[src/rtl/snn_pkg.sv]
// snn_pkg: shared types and constants for the axon event dispatcher.
// Provides the neuron command opcodes, the dispatcher FSM states and the
// field layout of a scheduler event word (axon id in the low bits, followed
// by a 2-bit axon type).
package snn_pkg;

    typedef enum logic [1:0] {
        CMD_NOP       = 2'b00,
        CMD_INTEGRATE = 2'b01,
        CMD_UPDATE    = 2'b10
    } cmd_op_t;

    typedef enum logic [2:0] {
        ST_IDLE  = 3'd0,
        ST_FETCH = 3'd1,
        ST_LOAD  = 3'd2,
        ST_SCAN  = 3'd3,
        ST_SWEEP = 3'd4
    } disp_state_t;

    localparam int EVT_AXON_LSB = 0;
    localparam int EVT_TYPE_W   = 2;

endpackage

[src/rtl/axon_event_dispatch.sv]
// axon_event_dispatch: turns scheduler axon events into neuron commands.
// Each accepted event fetches its crossbar row and issues one INTEGRATE per
// connected neuron; each tick triggers a full UPDATE sweep once no event is
// in flight.
// Ports:
//   clk, rst_n                      clock, asynchronous active-low reset
//   tick                            single-cycle global tick strobe
//   evt_data/evt_valid/evt_ready    scheduler event handshake
//   xbar_rd_en/addr/data            crossbar row read (data one cycle after en)
//   cmd_valid/ready/op/neuron/axon_type  neuron command handshake
//   busy, tick_overrun              status
module axon_event_dispatch
    import snn_pkg::*;
#(
    parameter int N_COUNT     = 256,
    parameter int N_AXONS     = 256,
    parameter int GRANULARITY = 4,
    parameter int PKT_SIZE    = 32,
    localparam int EVT_W      = PKT_SIZE - GRANULARITY,
    localparam int AXON_W     = $clog2(N_AXONS),
    localparam int NIDX_W     = $clog2(N_COUNT)
) (
    input  logic               clk,
    input  logic               rst_n,
    input  logic               tick,
    input  logic [EVT_W-1:0]   evt_data,
    input  logic               evt_valid,
    output logic               evt_ready,
    output logic               xbar_rd_en,
    output logic [AXON_W-1:0]  xbar_rd_addr,
    input  logic [N_COUNT-1:0] xbar_rd_data,
    output logic               cmd_valid,
    input  logic               cmd_ready,
    output logic [1:0]         cmd_op,
    output logic [NIDX_W-1:0]  cmd_neuron,
    output logic [1:0]         cmd_axon_type,
    output logic               busy,
    output logic               tick_overrun
);

    disp_state_t             state;
    logic [NIDX_W-1:0]       idx;
    logic [N_COUNT-1:0]      row;
    logic [AXON_W-1:0]       axon_id;
    logic [EVT_TYPE_W-1:0]   axon_type;
    logic                    tick_pending;
    logic                    run;
    logic                    accept;
    logic                    last;
    logic                    adv;
    logic                    to_sweep;
    logic                    evt_unused;

    assign evt_unused = ^evt_data[EVT_W-1:AXON_W+EVT_TYPE_W];

    // run keeps evt_ready low while reset is held and for the release edge.
    assign evt_ready = run && state == ST_IDLE && !tick_pending && !tick;
    assign accept    = evt_valid && evt_ready;
    assign last      = idx == NIDX_W'(N_COUNT - 1);
    assign cmd_valid = (state == ST_SCAN && row[idx]) || state == ST_SWEEP;
    // Unconnected neurons in a row are skipped without waiting for cmd_ready.
    assign adv       = state == ST_SWEEP ? cmd_ready : (!row[idx] || cmd_ready);
    assign to_sweep  = tick_pending &&
                       (state == ST_IDLE ||
                        ((state == ST_SCAN || state == ST_SWEEP) && last && adv));

    assign cmd_op        = !cmd_valid ? CMD_NOP : state == ST_SWEEP ? CMD_UPDATE : CMD_INTEGRATE;
    assign cmd_neuron    = cmd_valid ? idx : '0;
    assign cmd_axon_type = (cmd_valid && state == ST_SCAN) ? axon_type : '0;
    assign xbar_rd_en    = state == ST_FETCH;
    assign xbar_rd_addr  = axon_id;
    assign busy          = state != ST_IDLE || tick_pending;
    assign tick_overrun  = tick && tick_pending;

    always_ff @(posedge clk or negedge rst_n) begin
        if (!rst_n) begin
            state        <= ST_IDLE;
            idx          <= '0;
            row          <= '0;
            axon_id      <= '0;
            axon_type    <= '0;
            tick_pending <= 1'b0;
            run          <= 1'b0;
        end else begin
            run          <= 1'b1;
            // A tick landing on the sweep-entry cycle stays pending for another sweep.
            tick_pending <= tick || (tick_pending && !to_sweep);
            if (to_sweep) begin
                state <= ST_SWEEP;
                idx   <= '0;
            end else begin
                case (state)
                    ST_IDLE: if (accept) begin
                        axon_id   <= evt_data[EVT_AXON_LSB +: AXON_W];
                        axon_type <= evt_data[AXON_W +: EVT_TYPE_W];
                        state     <= ST_FETCH;
                    end
                    ST_FETCH: state <= ST_LOAD;
                    ST_LOAD: begin
                        row   <= xbar_rd_data;
                        idx   <= '0;
                        state <= ST_SCAN;
                    end
                    ST_SCAN, ST_SWEEP: if (adv) begin
                        if (last) begin
                            state <= ST_IDLE;
                            idx   <= '0;
                        end else begin
                            idx <= idx + 1'b1;
                        end
                    end
                    default: state <= ST_IDLE;
                endcase
            end
        end
    end

endmodule

[config.mk]
export PLATFORM = ihp-sg13g2
export DESIGN_NAME = axon_event_dispatch
export DESIGN_NICKNAME = d
export VERILOG_FILES = /design/src/rtl/snn_pkg.sv /design/src/rtl/axon_event_dispatch.sv
export SDC_FILE = /design/constraint.sdc
export NUM_CORES = 1
export LEC_CHECK = 0
export BUFFER_PORTS_ARGS = -buffer_cell sg13g2_buf_2
export CORE_ASPECT_RATIO = 2
export CORE_MARGIN = 22
export CORE_UTILIZATION = 46
export CTS_CLUSTER_SIZE = 7
export DETAILED_ROUTE_END_ITERATION = 7
export PLACE_DENSITY_LB_ADDON = 0.08
export REMOVE_ABC_BUFFERS = 1
export SLEW_MARGIN = 20
export SYNTH_ARGS = -nofsm -noshare
export SYNTH_HDL_FRONTEND = slang
export SYNTH_SLANG_ARGS = --single-unit
[constraint.sdc]
create_clock -name clk -period 3 [get_ports clk]
set_input_delay 0.15 -clock clk [delete_from_list [all_inputs] [get_ports clk]]
set_output_delay 0.15 -clock clk [all_outputs]
set_load 0.005 [all_outputs]
# == After elaboration in Yosys (flattened, before gate mapping) ==
# Cells that the tools add are included.
# word_totals
register_bits,279
in_bits,289
out_inout_bits,25
# op_classes
n_addsub,1
order_cmp,1
eq_ne,8
mux,16
bitwise,1
n_reduce_logical,29
# op_table
operator,n
$mux 8,4
$pmux 8 s2,1
$mux 3,4
$pmux 3 s4,1
$logic_and 1x1->1,11
$lt 8x9->1 const B,1
$ne 3x3->1 const B,3
$add 8x1->8 const B,1
$bmux 1 s8,1
$eq 8x8->1 const B,1
$eq 3x2->1 const B,2
$logic_or 1x1->1,6
$mux 2,3
$reduce_and 3->1,2
$reduce_bool 3->1,2
$logic_not 1->1,4
$reduce_and 2->1,2
$eq 3x1->1 const B,1
$eq 3x3->1 const B,1
$logic_not 3->1,1
$mux 1,2
$reduce_or 2->1,1
$not 1->1,1

# == Logic depth before layout (Yosys ltp) ==
# Gate-level depths: netlist of the first run.
# logic_depth
word_depth,11
ltp_mapped,13

# == Least setup slack after synthesis of the first run ==
# No wires, ideal clock.
# synth_path
path_kind,register to output
from,register idx[0]
to,output port cmd_neuron[1]
arrival_ns,1.447
required_ns,2.850
path_slack_ns,1.403
path_stages_with_launch,12
path_buffers,3
path_cell_list,dfrbpq_1 > buf_16 > buf_4 > mux2_1 > o21ai_1 > nor4_1 > nor4_1 > a22oi_1 > and3_1 > o21ai_1 > buf_4 > a21oi_1
# synth_between
elab_chain_len,5
# synth_rtl
item,line,rtl
from (decl),axon_event_dispatch.sv:42,logic [NIDX_W-1:0] idx;
from (signal assigned),axon_event_dispatch.sv:109,idx <= idx + 1'b1;
$bmux 1 s8,axon_event_dispatch.sv:60,assign cmd_valid = (state == ST_SCAN && row[idx]) || state == ST_SWEEP;
$mux 1 (not written as such),axon_event_dispatch.sv:60,
$logic_and 1x1->1,axon_event_dispatch.sv:60,
$logic_or 1x1->1,axon_event_dispatch.sv:60,
$mux 8,axon_event_dispatch.sv:68,assign cmd_neuron = cmd_valid ? idx : '0;
to (decl),axon_event_dispatch.sv:35,"output logic [NIDX_W-1:0] cmd_neuron,"
# Every way passes these cells. The select of a mux whose other input is x is not followed.

# == Worst setup path after layout of the first run ==
# layout_path
from,register idx[0]
to,output port cmd_neuron[7]
# The elaborated chain is that of the path after synthesis.

==> results of run 1 <==
==> cells by family (layout without fill, tap and decap cells) <==
kind of cell	Yosys count	in the layout	synth area share
other	1	1	0.0003006
buffers and inverters	90	496	0.04088
DFF	279	279	0.5661
AOI/OAI and AO/OA	51	51	0.02013
and+or+nand+nor	163	163	0.06087
xor gates and xnor gates	1	1	0.0006011
muxes	369	369	0.3112
==> cell type report <==
cell class	instances	area (µm²)
Timing Repair Buffer	427	3705
Fill cell	2657	22770
Multi-Input combinational cell	584	9484
Clock inverter	1	5.443
Tie cell	1	7.258
Sequential cell	279	13670
Inverter	19	108.9
Clock buffer	49	2223
==> flip-flops by register name, indices dropped and copies added (netlist names) <==
signal        cells
row             256
idx               8
xbar_rd_addr      8
state             3
axon_type         2
run               1
tick_pending      1
==> stage by stage <==
stage               hold WS, ns    util
detailed placement       0.2974  0.5188
finish                  0.05825  0.5618
floorplan                0.2456       -
global placement         0.2971  0.5188
global route            0.02334  0.5618
CTS                     0.01426  0.5617
==> critical path: stages, from the launching register on <==
cell and delay (ns):
sg13g2_dfrbpq_1 0.26, sg13g2_buf_2 0.24, sg13g2_buf_1 0.31, sg13g2_mux4_1 0.31
sg13g2_mux2_1 0.14, sg13g2_a22oi_1 0.09, sg13g2_nand4_1 0.17, sg13g2_nand2_1 0.12
sg13g2_nor2_1 0.06, sg13g2_o21ai_1 0.12, sg13g2_buf_2 0.15, sg13g2_a21oi_1 0.12
sg13g2_buf_2 0.11
==> cells in the mapped netlist (all sizes together) <==
| cell | instances |
|---|---|
| a21o | 3 |
| a21oi | 14 |
| a221oi | 1 |
| a22oi | 4 |
| and2 | 8 |
| and3 | 1 |
| and4 | 3 |
| buf | 71 |
| dfrbpq | 279 |
| inv | 19 |
| mux2 | 328 |
| mux4 | 41 |
| nand2 | 25 |
| nand2b | 6 |
| nand3 | 13 |
| nand3b | 2 |
| nand4 | 11 |
| nor2 | 56 |
| nor2b | 6 |
| nor3 | 5 |
| nor4 | 19 |
| o21ai | 29 |
| or2 | 4 |
| or3 | 1 |
| or4 | 3 |
| tiehi | 1 |
| xnor2 | 1 |
==> metal layers <==
metal / vias up / track usage
Metal5: - / 0
Metal4: 0 / 0.0003437
Metal3: 95 / 0.1480
Metal2: 3987 / 0.2228
Metal1: 4559 / -
==> what timing repair did <==
| action | 4_1_cts | 5_1_grt |
|---|---|---|
| gates resized for setup | 0 | 0 |
| setup endpoints to repair | 0 | 12 |
| setup buffers | 0 | 1 |
==> path summary, 6_finish.rpt <==
check | end | slack, ns | from
hold / removal | axon_type[1] | 0.06 | evt_data[9]
min in group asynchronous | row[85] | 0.25 | rst_n
hold reg to reg | axon_type[0] | 0.30 | axon_type[0]
setup reg to reg | idx[1] | 0.70 | idx[0]
max in group asynchronous | row[14] | 1.92 | rst_n
setup / recovery | cmd_neuron[7] | 0.37 | idx[0]
==> power by group through the flow <==
stage | Combinational [mW] | Clock [mW] | Sequential [mW]
floorplan | 1.34 | 0 | 5.37
global placement | 1.89 | 0 | 5.17
detailed placement | 1.90 | 0 | 5.17
CTS | 1.90 | 3.54 | 5.14
global route | 2.00 | 3.67 | 5.14
finish | 1.88 | 3.50 | 5.13
==> results_dict.tcl, run 1 <==
set metrics [dict create \
    status "complete, no violations" \
    top_signal_layer_used "Metal4" \
    power.share.sequential 0.488 \
    drtAntennaViolNets 0 \
    layout.nets 1650 \
    clkSinkCount 279 \
    critical_path_arrival_ns 2.48 \
    horizontal_extent_of_the_die_um 206.0 \
    final_critical_path_setup_slack_ns 0.3725 \
    comb_power_share 0.179 \
    hold_path_depth 3 \
    syn_to_final_growth_pct 20.93 \
    setup_total_neg_slack_ns 0 \
    antenna_found_initial 0 \
    yosysWarningCount 1 \
    fin_crit_ns 2.628 \
    timing_max_transition_violations_final 0 \
    clock_path_buffers 3 \
    die-height_um 368.0 \
    worst_margin_slew_ns 0.4865 \
    worstSkewPairLatency_ns 0.27 \
    synth.area.top_cells "sg13g2_dfrbpq_1 (57%), sg13g2_mux2_1 (25%), sg13g2_mux4_1 (6.5%), sg13g2_nor2_1 (1.7%), sg13g2_buf_1 (1.2%)" \
    timing.max_slew.rel_slack 0.8060 \
    cts_tree "done" \
    gr-total-overflow 0 \
    timing.reg2reg.worst_path_depth 10 \
    max-vdd-ir-drop_uv 4896 \
    detailed_place.area_um2 26960 \
    pin_count 314 \
    timing_hold_violations_final 0 \
    total_switching_power_mw 1.997 \
    drt-vias-per-instance 6.354 \
    dr_wl_metal4_um 668 \
    antenna_cells 0 \
    ys_types 35 \
    synth-seq-cells 279 \
    crit_required_ns 2.85 \
    layout.cells.most_common_list "sg13g2_mux2_1 (328), sg13g2_buf_2 (308), sg13g2_dfrbpq_1 (279)" \
    cts_hold_repair.buffers 0 \
    design_area_um2 29200 \
    switching_share 0.1900 \
    floorplan.die_area_um2 75810 \
    detailroute.wirelength.metal3_mm 24.15 \
    coreArea_um2 51970 \
    yosys_top_cell_by_area "sg13g2_dfrbpq_1" \
    power_mw 10.51 \
    largest_net_degree_at_the_start_of_global_routing 9 \
    synth.yosys.seq_area_share 0.5661 \
    synth_top_area_frac 0.5661 \
    htreeDepth 3 \
    clock_skew_ns 0.008317 \
    post-place-cells 1309 \
    grt_use_total 0.09100 \
    clkPwrFrac 0.333 \
    mostFrequentLayoutCell "sg13g2_mux2_1" \
    synthCells 954 \
    post_layout_nonfiller_instances 1360 \
    hold_crit_path_type "in2reg" \
    layout-drive-gt1-share 0.2699 \
    drt_iter0_markers 357 \
    fanout_violations 0 \
    peak_clock_frequency_supported_by_timing_ghz 0.3806 \
    route.detailed.wl_per_inst_um 38.61 \
    setup.worst_path.end_class "primary output" \
    grt_pass1_vias 9841 \
    final.period_utilization 0.8758 \
    post-place-ws_ns 0.3571 \
    worst-path-max-fanout 8 \
    cts_root_buffer "sg13g2_buf_16" \
    internal_power_mw 8.515 \
    wl_metal2_mm 27.68 \
    detail_route.first_pass.iterations 4 \
    grt_first_pass_wirelength_mm 76.19 \
    num_vias 8641 \
    grt_setup_unrepaired "false" \
    placement_rows 85 \
    timing.final.setup_violations 0 \
    cts_inserted_buffers 49 \
    floorplan.initialDensity 0.4646 \
    syn_avg_cell_area_um2 25.31 \
    hpwl_mm 42.51 \
    drt_wl_total_mm 52.51 \
    final_replace_weighted_congestion 0.5748 \
    startpoint_type "register" \
    io_buffers 295 \
    tapcell.inserted 0 \
    synth_area_um2 24150 \
    pwr_density_cell_nw_per_um2 360.1 \
    power.static_leakage_nw 1634 \
    max_cap_violations 0 \
    setup.worst_path.class "reg2out" \
    drc 0 \
    clk_pin_slew_worst_paths_ns 0.02 \
]
Power figures use the tool's default switching activity.
==> run 2: changes to the inputs <==
Settings changed: CORE_UTILIZATION 46 to 45.
==> run 2 against run 1 <==
  * Sequential share of layout area decreased by 0.093 points
  * Count of clock-buffer cells in the layout unchanged
  * Core utilization decreased by 1.2 points
  * Register-to-register slack got worse by 0.06 ns
  * Highest routed layer unchanged
==> results_dict.tcl, run 2 (synthesized netlist as in run 1, its figures left out) <==
set metrics [dict create \
    largest_register "row" \
    layout-drive-gt1-share 0.2692 \
    clock_path_buffers 3 \
    cts_tree "done" \
    setup.worst_path.end_class "primary output" \
    num_vias 8660 \
    startpoint_type "register" \
    timing.final.setup_violations 0 \
    drt_iter0_markers 394 \
    mostFrequentLayoutCell "sg13g2_mux2_1" \
    coreArea_um2 53210 \
    hold_crit_path_type "in2reg" \
    route.detailed.wl_per_inst_um 39.34 \
    placement_rows 86 \
    largest_net_degree_at_the_start_of_global_routing 9 \
    timing_max_transition_violations_final 0 \
    detail_route.first_pass.iterations 4 \
    power.static_leakage_nw 1702 \
    layout.nets 1657 \
    r2r_slack_ns 0.64 \
    worst_hold_path.endpoint "tick_pending" \
    timing_hold_violations_final 0 \
    setup.worst_path.class "reg2out" \
    drc 0 \
    critical_path_arrival_ns 2.51 \
    cts_inserted_buffers 49 \
    worst-path-max-fanout 7 \
    final.period_utilization 0.8881 \
    fanout_violations 0 \
    hold_path_depth 2 \
    timing.reg2reg.worst_path_depth 10 \
    horizontal_extent_of_the_die_um 207.8 \
    htreeDepth 3 \
    r2r-start "idx[0]" \
    clkSinkCount 279 \
    grt_pass1_vias 9841 \
    die-height_um 371.6 \
    antenna_found_initial 0 \
    drt_wl_total_mm 53.78 \
    setup_total_neg_slack_ns 0 \
    reg2reg_to "idx[2]" \
    multi_input_area_um2 9484 \
    timing.max_slew.rel_slack 0.7678 \
    crit_required_ns 2.85 \
    max-vdd-ir-drop_uv 7384 \
    final_replace_weighted_congestion 0.5679 \
    number_of_flip_flops_in_the_largest_register 256 \
    drtAntennaViolNets 0 \
    floorplan.die_area_um2 77210 \
    layout.area.seq_um2 13670 \
    tapcell.inserted 0 \
    antenna_cells 0 \
    status "complete, no violations" \
    pin_count 314 \
    syn_to_final_growth_pct 21.18 \
    floorplan.initialDensity 0.4538 \
    detailed_place.area_um2 27010 \
    grt_first_pass_wirelength_mm 77.54 \
    hpwl_mm 43.78 \
    clk_pin_slew_worst_paths_ns 0.03 \
    gr-total-overflow 0 \
    pwr_density_cell_nw_per_um2 359.8 \
    worst_margin_slew_ns 0.5821 \
    io_buffers 295 \
    clock_skew_ns 0.009054 \
    max_cap_violations 0 \
    n_fill_cell 2764 \
    startpoint_of_the_lowest_slack_hold_path "tick" \
    peak_clock_frequency_supported_by_timing_ghz 0.3754 \
    grt_use_total 0.09200 \
    number_of_cells_upsized_or_downsized_after_cts 0 \
    worstSkewPairLatency_ns 0.27 \
    drt-vias-per-instance 6.335 \
    grt_setup_unrepaired "false" \
    cts_root_buffer "sg13g2_buf_16" \
    design_area_um2 29260 \
    fin_crit_ns 2.664 \
    layout.cells.most_common_list "sg13g2_mux2_1 (328), sg13g2_buf_2 (308), sg13g2_dfrbpq_1 (279)" \
]
-- run 2: timing repair --
action / CTS / global route
hold buffers: 0 / 0
setup endpoints to repair: 1 / 0
setup buffers: 2 / 0
-- run 2: routing by layer --
layer   global-route usage  wire, µm
Metal2              0.2294     28510
Metal3              0.1456     24230
Metal4            0.001248      1028
Metal5                   0         0
-- run 2: final cells by class --
type | instances | area share
sequential | 279 | 0.4671
multi-input combinational | 584 | 0.3241
timing repair buffer | 434 | 0.1286
clock buffer | 49 | 0.07596
inverter | 19 | 0.003721
tie | 1 | 0.0002480
clock inverter | 1 | 0.0001860
-- run 2: how the worst max path moves through the flow --
stage / slack [ns] / from / cells past startpoint / to
after detailed placement: 0.30 / idx[0] / 10 / cmd_neuron[1]
final: 0.34 / idx[0] / 13 / cmd_neuron[1]
after CTS: 0.24 / idx[0] / 13 / cmd_neuron[1]
after global routing: 0.05 / idx[0] / 13 / cmd_neuron[1]
after floorplan: -1.73 / state[2] / 3 / row[0]
after global placement: 0.32 / idx[0] / 10 / cmd_neuron[1]
-- run 2: stage by stage --
step	utilization	power [mW]	setup slack [ns]	hold slack (ns)	cells
floorplan	-	6.705	-1.727	0.2456	883
global placement	0.5077	7.072	0.3223	0.3048	1315
detailed placement	0.5077	7.076	0.2972	0.3059	1315
CTS	0.5499	10.59	0.2406	0.02178	1367
global route	0.5499	10.82	0.05074	0.01675	1367
finish	0.5499	10.53	0.3358	0.05826	1367
-- run 2: critical path: stages, from the launching register on --
cell and delay, ns:
sg13g2_dfrbpq_1 0.32, sg13g2_buf_1 0.20, sg13g2_buf_1 0.23, sg13g2_mux2_1 0.16, sg13g2_nor2_1 0.04, sg13g2_nor4_1 0.38, sg13g2_a22oi_1 0.13, sg13g2_nand4_1 0.15
sg13g2_and3_1 0.15, sg13g2_o21ai_1 0.08, sg13g2_buf_2 0.10, sg13g2_buf_1 0.11, sg13g2_a21oi_1 0.09, sg13g2_buf_2 0.10
-- run 2: report_power, final --
part	internal, mW	switching (mW)
Combinational	1.05	0.819
Clock	2.37	1.14
Sequential	5.09	0.0535
Total	8.51	2.01
==> run 3: changes to the inputs <==
Settings changed: CORE_MARGIN 22 to 20, SLEW_MARGIN 20 to 0.
==> run 3 against run 2 <==
  * Register-to-register slack improved by 0.05 ns
  * Sequential power hardly changed
  * Critical path type unchanged
  * First-iteration DRC count is 19% lower
==> results_dict.tcl, run 3 (synthesized netlist as in run 1, its figures left out) <==
set metrics [dict create \
    max_cap_violations 0 \
    cp_common_cell "sg13g2_buf_2" \
    reg2reg_to "idx[3]" \
    clock_skew_ns 0.007137 \
    design_area_um2 29170 \
    final_replace_weighted_congestion 0.5866 \
    final_critical_path_setup_slack_ns 0.2521 \
    hold_path_depth 3 \
    startpoint_of_the_lowest_slack_hold_path "evt_data[9]" \
    gr-usage-metal3 0.1484 \
    grt_first_pass_wirelength_mm 76.78 \
    detailed_place.area_um2 26940 \
    hpwl_mm 42.53 \
    cts_inserted_buffers 49 \
    timing_max_transition_violations_final 0 \
    startpoint_type "register" \
    coreArea_um2 52440 \
    largest_net_degree_at_the_start_of_global_routing 9 \
    crit_required_ns 2.85 \
    worstSkewPairLatency_ns 0.27 \
    final.period_utilization 0.9160 \
    grt.metal4_usage 0.00005778 \
    layout-drive-gt1-share 0.2682 \
    num_vias 8595 \
    setup.worst_path.end_class "primary output" \
    worst_path_dominant_cell_family "buffers and inverters" \
    tapcell.inserted 0 \
    drtAntennaViolNets 0 \
    grt_pass1_vias 9897 \
    r2r_slack_ns 0.69 \
    grt_most_used_layer "Metal2" \
    max-vdd-ir-drop_uv 11930 \
    placement_rows 85 \
    detail_route.first_pass.iterations 4 \
    antenna_cells 0 \
    timing.max_slew.rel_slack 0.7921 \
    io_buffers 295 \
    clk_pin_slew_worst_paths_ns 0.02 \
    fin_crit_ns 2.748 \
    drt-vias-per-instance 6.315 \
    post-place-ws_ns 0.5131 \
    die-height_um 367.6 \
    slowest_stage "sg13g2_nand4_1" \
    htreeDepth 3 \
    mostFrequentLayoutCell "sg13g2_mux2_1" \
    route.detailed.wl_per_inst_um 38.39 \
    drt_wl_total_mm 52.25 \
    number_of_flip_flops_in_the_largest_register 256 \
    hold_crit_path_type "in2reg" \
    worst_margin_slew_ns 0.5214 \
    grt_util_metal2 0.2275 \
    critical_path_arrival_ns 2.60 \
    pwr_density_cell_nw_per_um2 360.2 \
    cts_hold_repair.buffers 0 \
    r2r-start "idx[3]" \
    floorplan.initialDensity 0.4605 \
    number_of_cells_upsized_or_downsized_after_cts 0 \
    layout.nets 1651 \
    status "complete, no violations" \
    drc 0 \
    peak_clock_frequency_supported_by_timing_ghz 0.3639 \
    n_fill_cell 2700 \
    antenna_found_initial 0 \
    cts_root_buffer "sg13g2_buf_16" \
    floorplan.die_area_um2 74910 \
    worst-path-max-fanout 8 \
    post_layout_nonfiller_instances 1361 \
    timing.final.setup_violations 0 \
    gr-total-overflow 0 \
    cts.repair_timing.setup_buffer_count 0 \
    worst_hold_path.endpoint "axon_type[1]" \
    syn_to_final_growth_pct 20.81 \
    clock_path_buffers 3 \
    pin_count 314 \
    power_mw 10.51 \
    post-place-cells 1311 \
    horizontal_extent_of_the_die_um 203.8 \
    timing_hold_violations_final 0 \
    critical-path-max-stage-delay_ns 0.28 \
    power.static_leakage_nw 1660 \
    worstPathCellList "buf_2, buf_2, buf_1, mux2_1, nor2_1, nor4_1, a22oi_1, nand4_1, and3_1, o21ai_1, buf_1, a21oi_1, buf_2" \
    setup.worst_path.class "reg2out" \
    drt_iter0_markers 320 \
    grt_use_total 0.09202 \
    clkSinkCount 279 \
    layout.cells.most_common_list "sg13g2_mux2_1 (328), sg13g2_buf_2 (309), sg13g2_dfrbpq_1 (279)" \
    hold_ws_ns 0.05147 \
    grt_setup_unrepaired "false" \
    timing.reg2reg.worst_path_depth 9 \
    fanout_violations 0 \
    cts_tree "done" \
    bufs_and_invs_on_worst_path 5 \
    largest_register "row" \
]
run 3: worst register-to-register path, stage delays in order (launching register included):
cell and delay (ns):
sg13g2_dfrbpq_1 0.18, sg13g2_buf_1 0.16, sg13g2_nor2b_1 0.44, sg13g2_o21ai_1 0.16
sg13g2_nor4_1 0.17, sg13g2_nor4_1 0.10, sg13g2_a22oi_1 0.29, sg13g2_nand4_1 0.47
sg13g2_nand4_1 0.14, sg13g2_o21ai_1 0.08
run 3: worst max path at each step:
stage | startpoint | depth (start not counted) | slack (ns) | end
after global routing | idx[0] | 13 | 0.006 | cmd_neuron[7]
after global placement | idx[0] | 12 | 0.52 | cmd_neuron[4]
after CTS | idx[0] | 12 | 0.19 | cmd_neuron[0]
after detailed placement | idx[0] | 12 | 0.51 | cmd_neuron[0]
final | idx[0] | 13 | 0.25 | cmd_neuron[7]
after floorplan | state[2] | 3 | -1.73 | row[0]
run 3: layout make-up:
class	count	area, µm²	area share
Clock buffer	49	2223	0.07620
Clock inverter	1	5.443	0.0001866
Inverter	19	108.9	0.003732
Multi-Input combinational cell	584	9484	0.3251
Sequential cell	279	13670	0.4686
Tie cell	1	7.258	0.0002488
Timing Repair Buffer	428	3674	0.1260
run 3: stage by stage:
step	utilization	setup TNS (ns)
6_report	0.5563	0
5_1_grt	0.5563	0
4_1_cts	0.5563	0
3_5_place_dp	0.5138	0
3_3_place_gp	0.5138	0
2_1_floorplan	-	-451.35
run 3: metal layers:
layer | up-vias | wire length (µm)
Metal1 | 4562 | -
Metal2 | 3923 | 27910
Metal3 | 108 | 23640
Metal4 | 2 | 698
Metal5 | - | 6
run 3: power by group:
group / internal [mW] / switching [mW]
clock network: 2.37 / 1.14
logic: 1.04 / 0.827
registers: 5.09 / 0.0347
total: 8.50 / 2.00
